==> src/rtl/mul_final_stage.sv <==
// mul_final_stage: last two pipeline registers of the 32x32 Booth/Wallace
// multiplier. It resolves the Wallace sum/carry pair into a 64-bit product,
// selects the low or high word, and hands it to EXE/MEM over a valid/ready
// handshake with backpressure and flush.
//
// Optional build macro: MUL_SPLIT_ADD_EN
//   defined   - the low 32 bits of the add (and their carry-out) are done in
//               s1, and s2 finishes the upper 32 bits. This shortens the s2 add.
//   undefined - s1 holds raw S and shifted C, and s2 does the whole 64-bit add.
// Latency, handshake and results are identical in both builds.
module mul_final_stage #(
    parameter int TAG_W = 5
) (
    input  logic             clk,
    input  logic             resetn,
    input  logic             flush,
    input  logic             in_valid,
    output logic             in_ready,
    input  logic [63:0]      in_s,
    input  logic [63:0]      in_c,
    input  logic [1:0]       in_op,
    input  logic [TAG_W-1:0] in_tag,
    output logic             out_valid,
    input  logic             out_ready,
    output logic [31:0]      out_result,
    output logic [TAG_W-1:0] out_tag
);

    localparam int STAGES = 2;

    // Operation encodings. MULH_W and MULH_WU differ only upstream, where
    // signedness was already folded into the partial products.
    localparam logic [1:0] OP_MUL_W   = 2'b00;
    localparam logic [1:0] OP_MULH_W  = 2'b01;
    localparam logic [1:0] OP_MULH_WU = 2'b10;

`ifdef MUL_SPLIT_ADD_EN
    // s1 payload: finished low word plus its carry, and the raw upper halves.
    typedef struct packed {
        logic [31:0]      lo;
        logic             cy;
        logic [31:0]      s_hi;
        logic [31:0]      c_hi;
        logic [1:0]       op;
        logic [TAG_W-1:0] tag;
    } s1_t;
`else
    // s1 payload: raw sum vector and the carry vector already aligned by one.
    typedef struct packed {
        logic [63:0]      s;
        logic [63:0]      c;
        logic [1:0]       op;
        logic [TAG_W-1:0] tag;
    } s1_t;
`endif

    // s2 payload: completed product with its op and tag.
    typedef struct packed {
        logic [63:0]      prod;
        logic [1:0]       op;
        logic [TAG_W-1:0] tag;
    } s2_t;

    // vld_pipe[1] = s1 occupied, vld_pipe[2] = s2 occupied.
    logic [STAGES:1] vld_pipe;
    s1_t             s1_d, s1_q;
    s2_t             s2_d, s2_q;
    logic            s2_free;
    logic            s1_adv;
    logic            in_fire;
    logic            hi_sel;

    // C bit 63 has weight 2^64, which falls off the 64-bit product.
    logic            unused_c_msb;
    assign unused_c_msb = in_c[63];

    // Handshake. in_ready looks only at state, out_ready and flush, never at
    // in_valid, so the producer sees no combinational loop through us.
    assign s2_free  = !vld_pipe[2] || out_ready;
    assign s1_adv   = vld_pipe[1] && s2_free;
    assign in_ready = !flush && (!vld_pipe[1] || s2_free);
    assign in_fire  = in_valid && in_ready;

    // Build the s1 payload from the compressor outputs.
    always_comb begin
        s1_d = '0;
`ifdef MUL_SPLIT_ADD_EN
        {s1_d.cy, s1_d.lo} = {1'b0, in_s[31:0]} + {1'b0, in_c[30:0], 1'b0};
        s1_d.s_hi          = in_s[63:32];
        s1_d.c_hi          = in_c[62:31];
`else
        s1_d.s             = in_s;
        s1_d.c             = {in_c[62:0], 1'b0};
`endif
        s1_d.op            = in_op;
        s1_d.tag           = in_tag;
    end

    // Finish the product from the s1 payload. There is no carry-in: all Booth
    // correction carries were absorbed by the compressor tree.
    always_comb begin
        s2_d = '0;
`ifdef MUL_SPLIT_ADD_EN
        s2_d.prod = {s1_q.s_hi + s1_q.c_hi + {31'b0, s1_q.cy}, s1_q.lo};
`else
        s2_d.prod = s1_q.s + s1_q.c;
`endif
        s2_d.op   = s1_q.op;
        s2_d.tag  = s1_q.tag;
    end

    // Occupancy bits. A flush empties both stages but leaves the data alone.
    always_ff @(posedge clk or negedge resetn) begin
        if (!resetn) begin
            vld_pipe <= '0;
        end else if (flush) begin
            vld_pipe <= '0;
        end else begin
            vld_pipe[1] <= in_fire || (vld_pipe[1] && !s2_free);
            vld_pipe[2] <= s1_adv  || (vld_pipe[2] && !out_ready);
        end
    end

    // s1 data register, loaded on every accepted input.
    always_ff @(posedge clk or negedge resetn) begin
        if (!resetn) begin
            s1_q <= '0;
        end else if (in_fire) begin
            s1_q <= s1_d;
        end
    end

    // s2 data register, loaded whenever s1 hands its entry over.
    always_ff @(posedge clk or negedge resetn) begin
        if (!resetn) begin
            s2_q <= '0;
        end else if (s1_adv) begin
            s2_q <= s2_d;
        end
    end

    // Word select straight off the s2 register, so outputs hold during a stall.
    always_comb begin
        hi_sel     = (s2_q.op == OP_MULH_W) || (s2_q.op == OP_MULH_WU);
        out_result = hi_sel ? s2_q.prod[63:32] : s2_q.prod[31:0];
    end

    assign out_valid = vld_pipe[2];
    assign out_tag   = s2_q.tag;

    // MUL_W and the reserved encoding both take the low word.
    logic unused_op_mul_w;
    assign unused_op_mul_w = ^OP_MUL_W;

endmodule

==> config.mk <==
export PLATFORM = asap7
export DESIGN_NAME = mul_final_stage
export DESIGN_NICKNAME = d
export VERILOG_FILES = /design/src/rtl/mul_final_stage.sv
export SDC_FILE = /design/constraint.sdc
export NUM_CORES = 1
export LEC_CHECK = 0
export ABC_CLOCK_PERIOD_IN_PS = 870
export BUFFER_PORTS_ARGS = -buffer_cell BUFx4_ASAP7_75t_R
export CORE_UTILIZATION = 50
export CORNER = TC
export DETAILED_ROUTE_END_ITERATION = 12
export PLACE_DENSITY = 0.7
export SLEW_MARGIN = 20
export SYNTH_ARGS = -nofsm -noshare
export SYNTH_HDL_FRONTEND = slang
export SYNTH_SLANG_ARGS = --single-unit
export TNS_END_PERCENT = 50
==> constraint.sdc <==
# times in ps, capacitances in fF
create_clock -name clk -period 870 [get_ports clk]
set_clock_uncertainty 20 [all_clocks]
set_input_delay 0 -clock clk [delete_from_list [all_inputs] [get_ports clk]]
set_output_delay 0 -clock clk [all_outputs]
set_load 2 [all_outputs]
==> metrics.md, run 1 <==
| Metric | Value |
|---|---|
| Status | `completed` |
| WL/cell | `~2.1 um` |
| Cell family with most CP delay | `buffers and inverters` |
| Post-synth ARST share | `100%` |
| Endpoint type of the worst setup path | `register` |
| Total wire length | `~6300 um` |
| Buf+Inv Stages, Crit Path | `4` |
| Worst min path class | `in2reg` |
| FF-to-FF path depth | `8` |
| Req. time, crit path | `935 ps` |
| Initial Util | `50.9%` |
| # hold bufs at CTS | `430` |
| FILL cells | `1965` |
| Drt drc | `0` |
| Syn Inst Count | `~1600` |
| Hold Path Depth | `8` |
| Die width | `23.1 um` |
| Worst-skew pair later-pin latency | `107 ps` |
| Worst-path fanout max | `73` |
| Min-delay src | `in_s[41]` |
| Clock Sinks | `slightly above 200` |
| Ys flop type | `DFFASRHQNx1` |
| Clock Tree Buf Depth | `3` |
| Power density over cell area | `4230 nW/um^2` |
| Share of layout cells above drive strength 1 | `55.8%` |
| Vias in the first global route | `16900` |
| Syn Area/Cell | `0.137 sq um` |
| Vias per cell | `slightly below 7` |
| Highest Clock Rate | `1.98 GHz` |
| Max Slew Vio Count | `0` |
| Site row count | `77` |
| Slew at the pin with the worst max-slew slack | `between 200 and 250 ps` |
| Post-CTS Repair Setup Buffers | `0` |
| Top Ports | `179` |
| Post-synthesis sequential element count | `between 200 and 250` |
| Most frequent cells in the layout | `BUFx2 (890), DFFASRHQNx1 (207), TIEHIx1 (207)` |
| Total Power | `1.37 mW` |
| Final hold slack | `5.78 ps` |
| Htree depth | `1` |
| IO buf count | `177` |
| Most common cell after layout, fill and taps aside | `BUFx2` |
| Post-synthesis sequential area ratio | `35.2%` |
| Warnings, synthesis | `1` |
| Initial drt markers | `617` |
| Setup Viol. Count Final | `0` |
| Detail Route Antenna Nets | `0` |
| Area growth, synth to finish | `44.9%` |
| Startpoint types | `register` |
| Grt ovf | `0` |
| N_diodes | `0` |
| Clock-pin slew on the worst setup and hold paths | `roughly 16 ps` |
| CP max stage cell | `DFFASRHQNx1` |
| Num CTS Buffers | `28` |
| Crit path DAT | `approximately 570 ps` |
| RSZ-0062 raised after global routing | `no` |
| Max_slew headroom | `28.6%` |
| First-pass GRT wire length | `8550 um` |
| Dpl ws | `386 ps` |
| Nets@finish | `2986` |
| Worst path max stage delay | `slightly above 90 ps` |
| CTS tree | `built` |
| Mapped Area | `223 sq um` |
| Synth unique cells | `41` |
| Lkg Pwr | `245 nW` |
| Setup WS post-layout | `366 ps` |
| Reg2reg setup slack | `around 370 ps` |
| Tcrit/Tclk final | `58.0%` |
| Initial DRT Pass Iterations | `4` |
| Vias | `20700` |
| Max VDD drop | `0.00219 V` |
| RR Startpoint | `vld_pipe[1]` |
| Setup TNS | `0 ps` |
| Most used cell, CP | `BUFx2` |
| Fin. Hold Viols | `0` |
| Max-cap violations | `0` |
| Crit path time final | `504 ps` |
| Worst R2R End | `s1_q[8]` |
| Crit Path Category | `reg2reg` |
| Crit-path cells | `OR3x1 -> AND3x1 -> BUFx10 -> BUFx24 -> NAND2x1 -> BUFx2 -> OA21x2 -> BUFx2` |
| Core area | `438 sq um` |
| Endpoint of the worst hold-timing path | `s1_q[112]` |
| Die height | `23.1 um` |
| Post-CTS resize count | `0` |
| Largest net degree at the start of global routing | `131` |
| Placer Congestion | `about 0.62` |
| Detailed placement HPWL | `3930 um` |
| GRT Util Overall | `12.1%` |
| Clock Tree Root | `BUFx4` |
| Die ar. | `between 500 and 600 sq um` |
[logic make-up after synthesis]
family          share of synthesized area (%)
xor+xnor                                 8.30
compound gates                           25.5
simple gates                             25.0
buf+inv                                  4.13
flops                                    35.2
other cells                            0.0196
fa+ha+maj                                1.86
[sequential cells by signal, indices dropped and copies added, names as in the netlist]
register	flops
vld_pipe	2
out_tag	5
s1_q	134
s2_q	66
[synthesized netlist by cell type (3+ instances only)]
| master | n | share of area (%) |
|---|---|---|
| AND2x2 | 127 | 5.0 |
| AND3x1 | 30 | 1.2 |
| AND4x1 | 52 | 2.4 |
| AND5x1 | 4 | 0.21 |
| AO211x2 | 11 | 1.2 |
| AO21x1 | 197 | 7.7 |
| AO221x1 | 20 | 1.3 |
| AO22x1 | 4 | 0.24 |
| AO31x2 | 4 | 0.42 |
| AO32x1 | 5 | 0.26 |
| AOI211x1 | 6 | 0.47 |
| AOI21x1 | 63 | 3.3 |
| AOI221x1 | 9 | 0.82 |
| AOI22x1 | 5 | 0.33 |
| BUFx2 | 83 | 2.7 |
| BUFx3 | 3 | 0.12 |
| DFFASRHQNx1 | 207 | 35 |
| INVx1 | 66 | 1.3 |
| MAJx2 | 30 | 1.8 |
| NAND2x1 | 129 | 5.1 |
| NAND3x1 | 6 | 0.43 |
| NOR2x1 | 151 | 5.9 |
| NOR3x1 | 5 | 0.36 |
| OA211x2 | 28 | 1.5 |
| OA21x2 | 85 | 3.9 |
| OA221x2 | 4 | 0.42 |
| OA22x2 | 9 | 0.59 |
| OA31x2 | 3 | 0.29 |
| OAI21x1 | 46 | 2.4 |
| OAI22x1 | 6 | 0.39 |
| OR2x2 | 63 | 2.5 |
| OR3x1 | 20 | 0.79 |
| OR4x1 | 19 | 0.87 |
| OR5x1 | 4 | 0.21 |
| XNOR2x1 | 3 | 0.24 |
| XNOR2x2 | 47 | 3.4 |
| XOR2x2 | 65 | 4.7 |
[area by class of cell]
type,count,area (sq um),area share [%]
clock inverter,3,0.262,0.0813
multi-input combinational,1263,135,41.9
tie,207,9.05,2.81
sequential,207,78.5,24.3
tap,154,4.49,1.39
clock buffer,46,7.33,2.27
timing repair buffer,1072,85.2,26.4
inverter,66,2.89,0.894
[tightest hold or removal path: stages]
cell and delay [ps]:
BUFx2 15, BUFx2 17, BUFx2 17, BUFx4 24
BUFx2 18, BUFx2 17, AO21x1 19, BUFx2 17
[report_power, final]
| part | switching (mW) | internal, mW |
|---|---|---|
| clock network | 0.111 | 0.161 |
| registers | 0.0810 | 0.327 |
| logic | 0.313 | 0.372 |
[worst max path at each step]
stage | startpoint | endpoint | slack [ps] | depth (start not counted)
final | vld_pipe[1] | s1_q[8] | 366 | 8
after global routing | vld_pipe[1] | s1_q[8] | 360 | 8
after CTS | s1_q[73] | s2_q[62] | 381 | 10
after detailed placement | s1_q[73] | s2_q[62] | 386 | 10
after global placement | s1_q[73] | s2_q[62] | 388 | 10
after floorplan | s1_q[73] | s2_q[64] | 411 | 11
[layer usage]
metal  vias up  wire length [um]  track usage, %
M7           -                 0               0
M3        1307              3370            25.5
M2       11400              2210            29.1
M5           2               175            2.03
M4         178               571            2.33
M6           0                 1               0
M1        7883                 -               -
[stage by stage]
step,instance area [sq um],instances,util (%)
3_3_place_gp,249,2082,56.9
2_1_floorplan,232,1829,-
5_1_grt,323,3018,73.7
6_report,323,3018,73.7
4_1_cts,288,2561,65.8
3_5_place_dp,249,2082,56.9
Power figures use the tool's default switching activity.
==> run 2, diff against run 1 <==
ABC_AREA = 1   (was not set)
ABC_CLOCK_PERIOD_IN_PS = 400   (was 870)
PLACE_DENSITY = 0.72   (was 0.7)
clock period = 400 ps   (was 870 ps; I/O delays follow)
==> run 2 against run 1 <==
Register-to-register slack got worse by 350 ps. Cell count rose by 4.7%. Global-route usage rose by 0.71 points. Worst setup slack got worse by 350 ps. Critical path depth fell by 3. Hold slack got worse by 4.3 ps. Flip-flop and latch count did not move. Area after synthesis rose by 10%. Total power rose by 130%. Die area rose by 9.2%. Clock-buffer cell count fell by 25. Synthesized cell count rose by 18%. Largest cell class unchanged. Highest routed layer is now M5.
==> metrics.md, run 2 <==
| Metric | Value |
|---|---|
| Startpoint types | `register` |
| Wl on M2 | `2320 um (+5.1%)` |
| First-pass GRT wire length | `9650 um (+13%)` |
| Max_slew headroom | `37.0% (+8.3 points)` |
| Most common cell after layout, fill and taps aside | `BUFx2` |
| FILL cells | `2337 (+19%)` |
| Synth unique cells | `35 (-15%)` |
| Syn Area/Cell | `0.128 sq um (-6.8%)` |
| Power density over cell area | `9480 nW/um^2 (+120%)` |
| Proportion of power drawn by the clock network | `16.1% (-3.8 points)` |
| Max Slew Vio Count | `0 (unchanged)` |
| Vias | `20800 (+0.019%)` |
| M3 wire len | `3410 um (+1.2%)` |
| RR Startpoint | `s1_q[102]` |
| Cell internal pwr | `1.82 mW (+110%)` |
| Warnings, synthesis | `1 (unchanged)` |
| Setup Viol. Count Final | `0 (unchanged)` |
| Die width | `24.1 um (+4.5%)` |
| Vias per cell | `6.57 (-4.5%)` |
| Clock-pin slew on the worst setup and hold paths | `19 ps (+2 ps)` |
| Post-synth top area share | `32.0% (-3.2 points)` |
| Share of layout cells above drive strength 1 | `45.4% (-10 points)` |
| WL/cell | `2.08 um (-0.75%)` |
| Worst R2R End | `s2_q[69]` |
| Combinational share of power | `57.2% (+7.1 points)` |
| Cell with the most instances after synthesis | `NAND2x1` |
| Placer Congestion | `0.644 (+3.2%)` |
| Htree depth | `1 (unchanged)` |
| Total wire length | `6570 um (+3.9%)` |
| CTS tree | `built` |
| Max-cap violations | `0 (unchanged)` |
| Fin. Hold Viols | `0 (unchanged)` |
| Post-CTS Repair Setup Buffers | `0 (unchanged)` |
| Status | `completed` |
| N_diodes | `0 (unchanged)` |
| FF-to-FF path depth | `12 (+4)` |
| Flip-flop count of the largest register after layout | `134 (unchanged)` |
| RSZ-0062 raised after global routing | `no` |
| Post-synthesis sequential area ratio | `32.0% (-3.2 points)` |
| Crit path DAT | `367 ps (-202 ps)` |
| Highest Clock Rate | `2.58 GHz` |
| Site row count | `81 (+5.2%)` |
| Num CTS Buffers | `14 (-50%)` |
| Initial drt markers | `334 (-46%)` |
| Top Ports | `179 (unchanged)` |
| Clock Tree Buf Depth | `3 (unchanged)` |
| Syn Inst Count | `1916 (+18%)` |
| Crit path time final | `387 ps` |
| Detailed placement HPWL | `4810 um (+22%)` |
| IO buf count | `177 (unchanged)` |
| Largest net degree at the start of global routing | `87 (-34%)` |
| Detail Route Antenna Nets | `0 (unchanged)` |
| Die ar. | `583 sq um (+9.2%)` |
| CP Capture Point | `out_result[27]` |
| Clock Tree Root | `BUFx8` |
| Tcrit/Tclk final | `96.8%` |
| Seq pwr share | `26.7% (-3.2 points)` |
| Req. time, crit path | `380 ps (-555 ps)` |
| Max VDD drop | `0.00741 V (+240%)` |
| GRT Util Overall | `12.8% (+0.71 points)` |
| Reg with most FFs | `s1_q` |
| Reg2reg setup slack | `19 ps (-347 ps)` |
| Largest area contributor in the netlist | `DFFASRHQNx1` |
| Vias in the first global route | `18900 (+12%)` |
| Mapped Area | `245 sq um (+10%)` |
| Clock Sinks | `207 (unchanged)` |
| Drt drc | `0 (unchanged)` |
| Post-synthesis sequential element count | `207 (unchanged)` |
| Crit Path Category | `reg2out` |
| Initial DRT Pass Iterations | `4 (unchanged)` |
| Worst-path fanout max | `30 (-59%)` |
| Nets@finish | `3133 (+4.9%)` |
| WL M4 | `643 um (+13%)` |
| Post-synth top cells | `NAND2x1 (306), INVx1 (223), NOR2x1 (220)` |
| Die height | `24.1 um (+4.5%)` |
| Total Power | `3.16 mW (+130%)` |
| Endpoint type of the worst setup path | `output pin` |
| Initial Util | `50.8% (-0.12 points)` |
| Net Sw Frac | `42.4% (+5.4 points)` |
| Core area | `483 sq um (+10%)` |
| Lkg Pwr | `243 nW (-1.1%)` |
| Ys flop type | `DFFASRHQNx1` |
| Slew at the pin with the worst max-slew slack | `202 ps (-26.7 ps)` |
| Worst-skew pair later-pin latency | `87 ps (-20 ps)` |
| Area growth, synth to finish | `36.1%` |
| CP startpoint | `s2_q[5]` |
| Ranking of synthesized cells by area | `DFFASRHQNx1 (32%), NAND2x1 (11%), OAI21x1 (8.6%), AOI21x1 (7.9%), NOR2x1 (7.8%)` |
| Grt ovf | `0 (unchanged)` |
| Most frequent cells in the layout | `BUFx2 (673), NAND2x1 (305), INVx1 (222)` |
| Switch Pwr | `1.34 mW (+170%)` |
| Post-synth ARST share | `100% (unchanged)` |
| Worst min path class | `in2reg` |
| Setup TNS | `0 ps (unchanged)` |
run 2: cell count changes in the layout (fill, tap and decap cells not counted), sizes merged, moves of 28 or more:
cell	previous run	this run
OA21	85	141
AOI21	63	167
NAND2	129	348
BUF	1118	951
AND2	127	34
OA211	28	0
AO21	197	80
OAI21	46	181
NOR2	151	252
INV	69	251
AND4	52	0
OR2	63	6
run 2: how the worst min path moves through the flow:
stage | startpoint | to | slack, ps | cells after the start
3_3_place_gp | resetn | s1_q[15] | 4 | 1
5_1_grt | in_valid | s1_q[10] | 0.9 | 6
6_report | in_valid | s1_q[73] | 2 | 6
3_5_place_dp | resetn | s1_q[15] | 4 | 1
2_1_floorplan | resetn | out_tag[0] | -41 | 0
4_1_cts | in_c[7] | s1_q[15] | -26 | 5
run 2: final cells by class:
cell class                 instances  area, sq um  area share (%)
sequential                       207         78.5            23.5
timing repair buffer             930         75.1            22.5
clock buffer                      21         5.38            1.61
inverter                         250         11.5            3.44
tie                              207         9.05            2.71
clock inverter                     1        0.146          0.0437
multi-input combinational       1382          149            44.7
tap                              162         4.72            1.42
run 2: through the flow:
| stage | setup slack [ps] | cells | area, sq um | hold WS (ps) | util, % |
|---|---|---|---|---|---|
| 2_1_floorplan | 37.8 | 2122 | 254 | -41.2 | - |
| 3_3_place_gp | 23.0 | 2464 | 279 | 3.79 | 57.7 |
| 3_5_place_dp | 19.2 | 2464 | 279 | 4.31 | 57.7 |
| 4_1_cts | 12.4 | 2985 | 321 | -26.0 | 66.4 |
| 5_1_grt | 0.785 | 3160 | 334 | 0.864 | 69.1 |
| 6_report | 12.7 | 3160 | 334 | 1.53 | 69.1 |
run 2: worst max-delay path, cell delays in order (launching register included):
cell and delay [ps]:
DFFASRHQNx1 68, XOR2x2 76, BUFx6f 47, NOR2x1 21
AO21x1 27, BUFx4 28
run 2: layer usage:
metal | global-route usage (%) | vias up | share of wire, %
M1 | - | 7971 | -
M5 | 2.85 | 0 | 3.0
M2 | 30.0 | 11400 | 35
M4 | 2.24 | 153 | 9.8
M7 | 0 | - | 0
M3 | 27.5 | 1202 | 52
M6 | 0 | 0 | 0
run 2: timing repair:
action / CTS / global route
endpoints found under the setup margin: 0 / 2
hold buffers: 499 / 175
endpoints found under the hold margin: 328 / 88
run 2: kinds of logic after synthesis:
family | Yosys count | share of synthesized area [%]
and+or+nand+nor | 676 | 26.6
adders and majority gates | 6 | 0.351
DFF | 207 | 32.0
xor gates and xnor gates | 128 | 8.43
AOI/OAI and AO/OA | 572 | 25.5
buffers and inverters | 326 | 7.15
other | 1 | 0.0178
run 2: power groups by stage:
| stage | Clock (mW) | Sequential, mW | Combinational (mW) |
|---|---|---|---|
| 2_1_floorplan | 0 | 0.845 | 1.30 |
| 3_5_place_dp | 0 | 0.855 | 1.65 |
| 6_report | 0.510 | 0.843 | 1.81 |
| 3_3_place_gp | 0 | 0.853 | 1.64 |
| 5_1_grt | 0.531 | 0.852 | 1.88 |
| 4_1_cts | 0.511 | 0.844 | 1.76 |
==> run 3, diff against run 2 <==
ABC_AREA = not set   (was 1)
PLACE_DENSITY = 0.73   (was 0.72)
==> run 3 against run 2 <==
Critical path depth is 5 higher. Routed wire length grew 0.12%. Flip-flop and latch count unchanged. Register-to-register slack got worse by 82 ps. The flow now finishes with violations (setup timing). Cell count down 2.2%. Hold slack improved by 3.4 ps. Global-route usage barely moved. Clock power rose by 5.3%.
==> metrics.md, run 3 (same netlist as run 1, synthesis figures left out) <==
| Metric | Value |
|---|---|
| Status | `finished with violations` |
| Failing checks | `setup timing` |
| Largest net degree at the start of global routing | `130 (+49%)` |
| Fin. Hold Viols | `0 (unchanged)` |
| Tcrit/Tclk final | `116% (+19 points)` |
| Finished Core Util | `75.1% (+6.0 points)` |
| Total wire length | `6580 um (+0.12%)` |
| Worst-path fanout max | `4 (-87%)` |
| Flip-flop count of the largest register after layout | `134 (unchanged)` |
| Share of layout cells above drive strength 1 | `57.1% (+12 points)` |
| Initial DRT Pass Iterations | `4 (unchanged)` |
| Initial Util | `50.9% (+0.12 points)` |
| Worst min path class | `in2reg` |
| Max-cap violations | `0 (unchanged)` |
| Htree depth | `1 (unchanged)` |
| FF-to-FF path depth | `10 (-2)` |
| Area occupied by multi-input gates | `135 sq um (-9.4%)` |
| Vias in the first global route | `17800 (-5.9%)` |
| FILL cells | `2025 (-13%)` |
| Max_slew headroom | `18.6% (-18 points)` |
| Drt drc | `0 (unchanged)` |
| Clock Sinks | `207 (unchanged)` |
| Hold Path Depth | `8 (+2)` |
| Slew at the pin with the worst max-slew slack | `261 ps (+58.9 ps)` |
| Top Ports | `179 (unchanged)` |
| Wl on M2 | `2130 um (-8.1%)` |
| Die height | `23.1 um (-4.3%)` |
| Max Slew Vio Count | `0 (unchanged)` |
| Setup Viol. Count Final | `34 (+34)` |
| Num CTS Buffers | `27 (+13)` |
| Worst-skew pair later-pin latency | `105 ps (+18 ps)` |
| Most common cell after layout, fill and taps aside | `BUFx2` |
| Layout Cells excl Fill | `3090 (-2.2%)` |
| Highest Clock Rate | `2.16 GHz (-16%)` |
| IO buf count | `177 (unchanged)` |
| Die ar. | `534 sq um (-8.4%)` |
| Detailed placement HPWL | `4210 um (-12%)` |
| M3 wire len | `3510 um (+2.8%)` |
| Clock Tree Root | `BUFx4` |
| Max VDD drop | `0.00533 V (-28%)` |
| Setup WS post-layout | `-63.1 ps (-75.8 ps)` |
| Most frequent cells in the layout | `BUFx2 (846), DFFASRHQNx1 (207), TIEHIx1 (207)` |
| Core area | `438 sq um (-9.4%)` |
| N_diodes | `0 (unchanged)` |
| Crit path DAT | `540 ps (+173 ps)` |
| Req. time, crit path | `477 ps (+97 ps)` |
| Startpoint types | `register` |
| CTS tree | `built` |
| Grt ovf | `0 (unchanged)` |
| Endpoint type of the worst setup path | `register` |
| Vias per cell | `6.82 (+3.8%)` |
| Dpl ws | `-53.6 ps (-72.8 ps)` |
| Reg with most FFs | `s1_q` |
| Initial drt markers | `396 (+19%)` |
| WL/cell | `2.13 um (+2.4%)` |
| First-pass GRT wire length | `9020 um (-6.5%)` |
| WL M4 | `729 um (+13%)` |
| RSZ-0062 raised after global routing | `yes` |
| Register area | `78.5 sq um (unchanged)` |
| Crit path time final | `463 ps (+75.8 ps)` |
| Clock-pin slew on the worst setup and hold paths | `15 ps (-3 ps)` |
| Detail Route Antenna Nets | `0 (unchanged)` |
| Reg2reg setup slack | `-63 ps (-82 ps)` |
| Crit Path Category | `reg2reg` |
| Nets@finish | `3061 (-2.3%)` |
| Clock Tree Buf Depth | `3 (unchanged)` |
| Die width | `23.1 um (-4.3%)` |
| Power density over cell area | `9080 nW/um^2 (-4.2%)` |
| GRT Util Overall | `12.9% (+0.044 points)` |
| Placed Cells incl. Taps | `2202 (-11%)` |
| Lkg Pwr | `254 nW (+4.9%)` |
| Area growth, synth to finish | `47.5%` |
| Vias | `21100 (+1.5%)` |
| Placer Congestion | `0.633 (-1.8%)` |
| Site row count | `77 (-4.9%)` |
==> run 3: cell count changes in the layout (fill, tap and decap cells not counted), sizes merged, moves of 25 or more <==
cell / previous run / this run
INV: 251 / 69
OAI21: 181 / 46
AND2: 34 / 127
NOR2: 252 / 151
OA21: 141 / 85
OR2: 6 / 63
BUF: 951 / 1190
OA211: 0 / 28
AND4: 0 / 52
AO21: 80 / 197
AOI21: 167 / 63
NAND2: 348 / 129
MAJ: 5 / 30
==> run 3: report_power, final <==
| group | switching, mW | leakage, nW | internal (mW) | total (mW) |
|---|---|---|---|---|
| sequential | 0.144 | 36.6 | 0.712 | 0.856 |
| clock | 0.235 | 8.74 | 0.302 | 0.537 |
| combinational | 0.733 | 209 | 0.860 | 1.59 |
==> run 3: layout make-up <==
cell class | count | area share, %
Multi-Input combinational cell | 1263 | 41.1
Timing Repair Buffer | 1148 | 28.0
Sequential cell | 207 | 23.9
Tie cell | 207 | 2.75
Clock buffer | 42 | 1.95
Tap cell | 154 | 1.37
Inverter | 66 | 0.878
Clock inverter | 3 | 0.0665
==> run 3: what timing repair did <==
action	4_1_cts	5_1_grt
pin swaps	15	17
gates resized for setup	2	3
hold buffers	451	387
hold endpoints to repair	351	129
gates cloned	0	0
setup endpoints to repair	31	39
setup buffers	3	1
==> run 3: metal layers <==
metal	track usage [%]	share of wire, %	up-vias
M1	-	-	8029
M4	3.00	11	183
M3	27.3	53	1424
M5	2.36	3.2	0
M2	29.9	32	11400
M7	0	0	-
M6	0	0	0
==> run 3: final timing paths <==
kind | startpoint | endpoint
min in group asynchronous | resetn | s1_q[60]
max reg2reg | s1_q[73] | s2_q[62]
min | in_s[2] | s1_q[73]
max in group asynchronous | resetn | s1_q[87]
min reg2reg | s2_q[9] | s2_q[9]
max | s1_q[73] | s2_q[62]
==> run 3: worst max-delay path: stages (launching register included) <==
cell and delay [ps]:
DFFASRHQNx1 62, INVx1 20, FAx1 34, OA211x2 51, OR5x2 56, AO21x1 28, OR5x1 52, AO21x1 30
OA211x2 39, OR4x1 41, AND3x2 20
==> run 3: per-stage QoR <==
| step | hold WS, ps | instance area (sq um) | power, mW | setup TNS (ps) |
|---|---|---|---|---|
| after floorplan | -41.2 | 232 | 1.90 | -677 |
| final | 4.96 | 329 | 2.99 | -897 |
| after global placement | -23.8 | 260 | 2.24 | -695 |
| after detailed placement | -24.2 | 260 | 2.25 | -774 |
| after CTS | -49.7 | 300 | 2.89 | -702 |
| after global routing | 0.275 | 329 | 3.07 | -1187 |
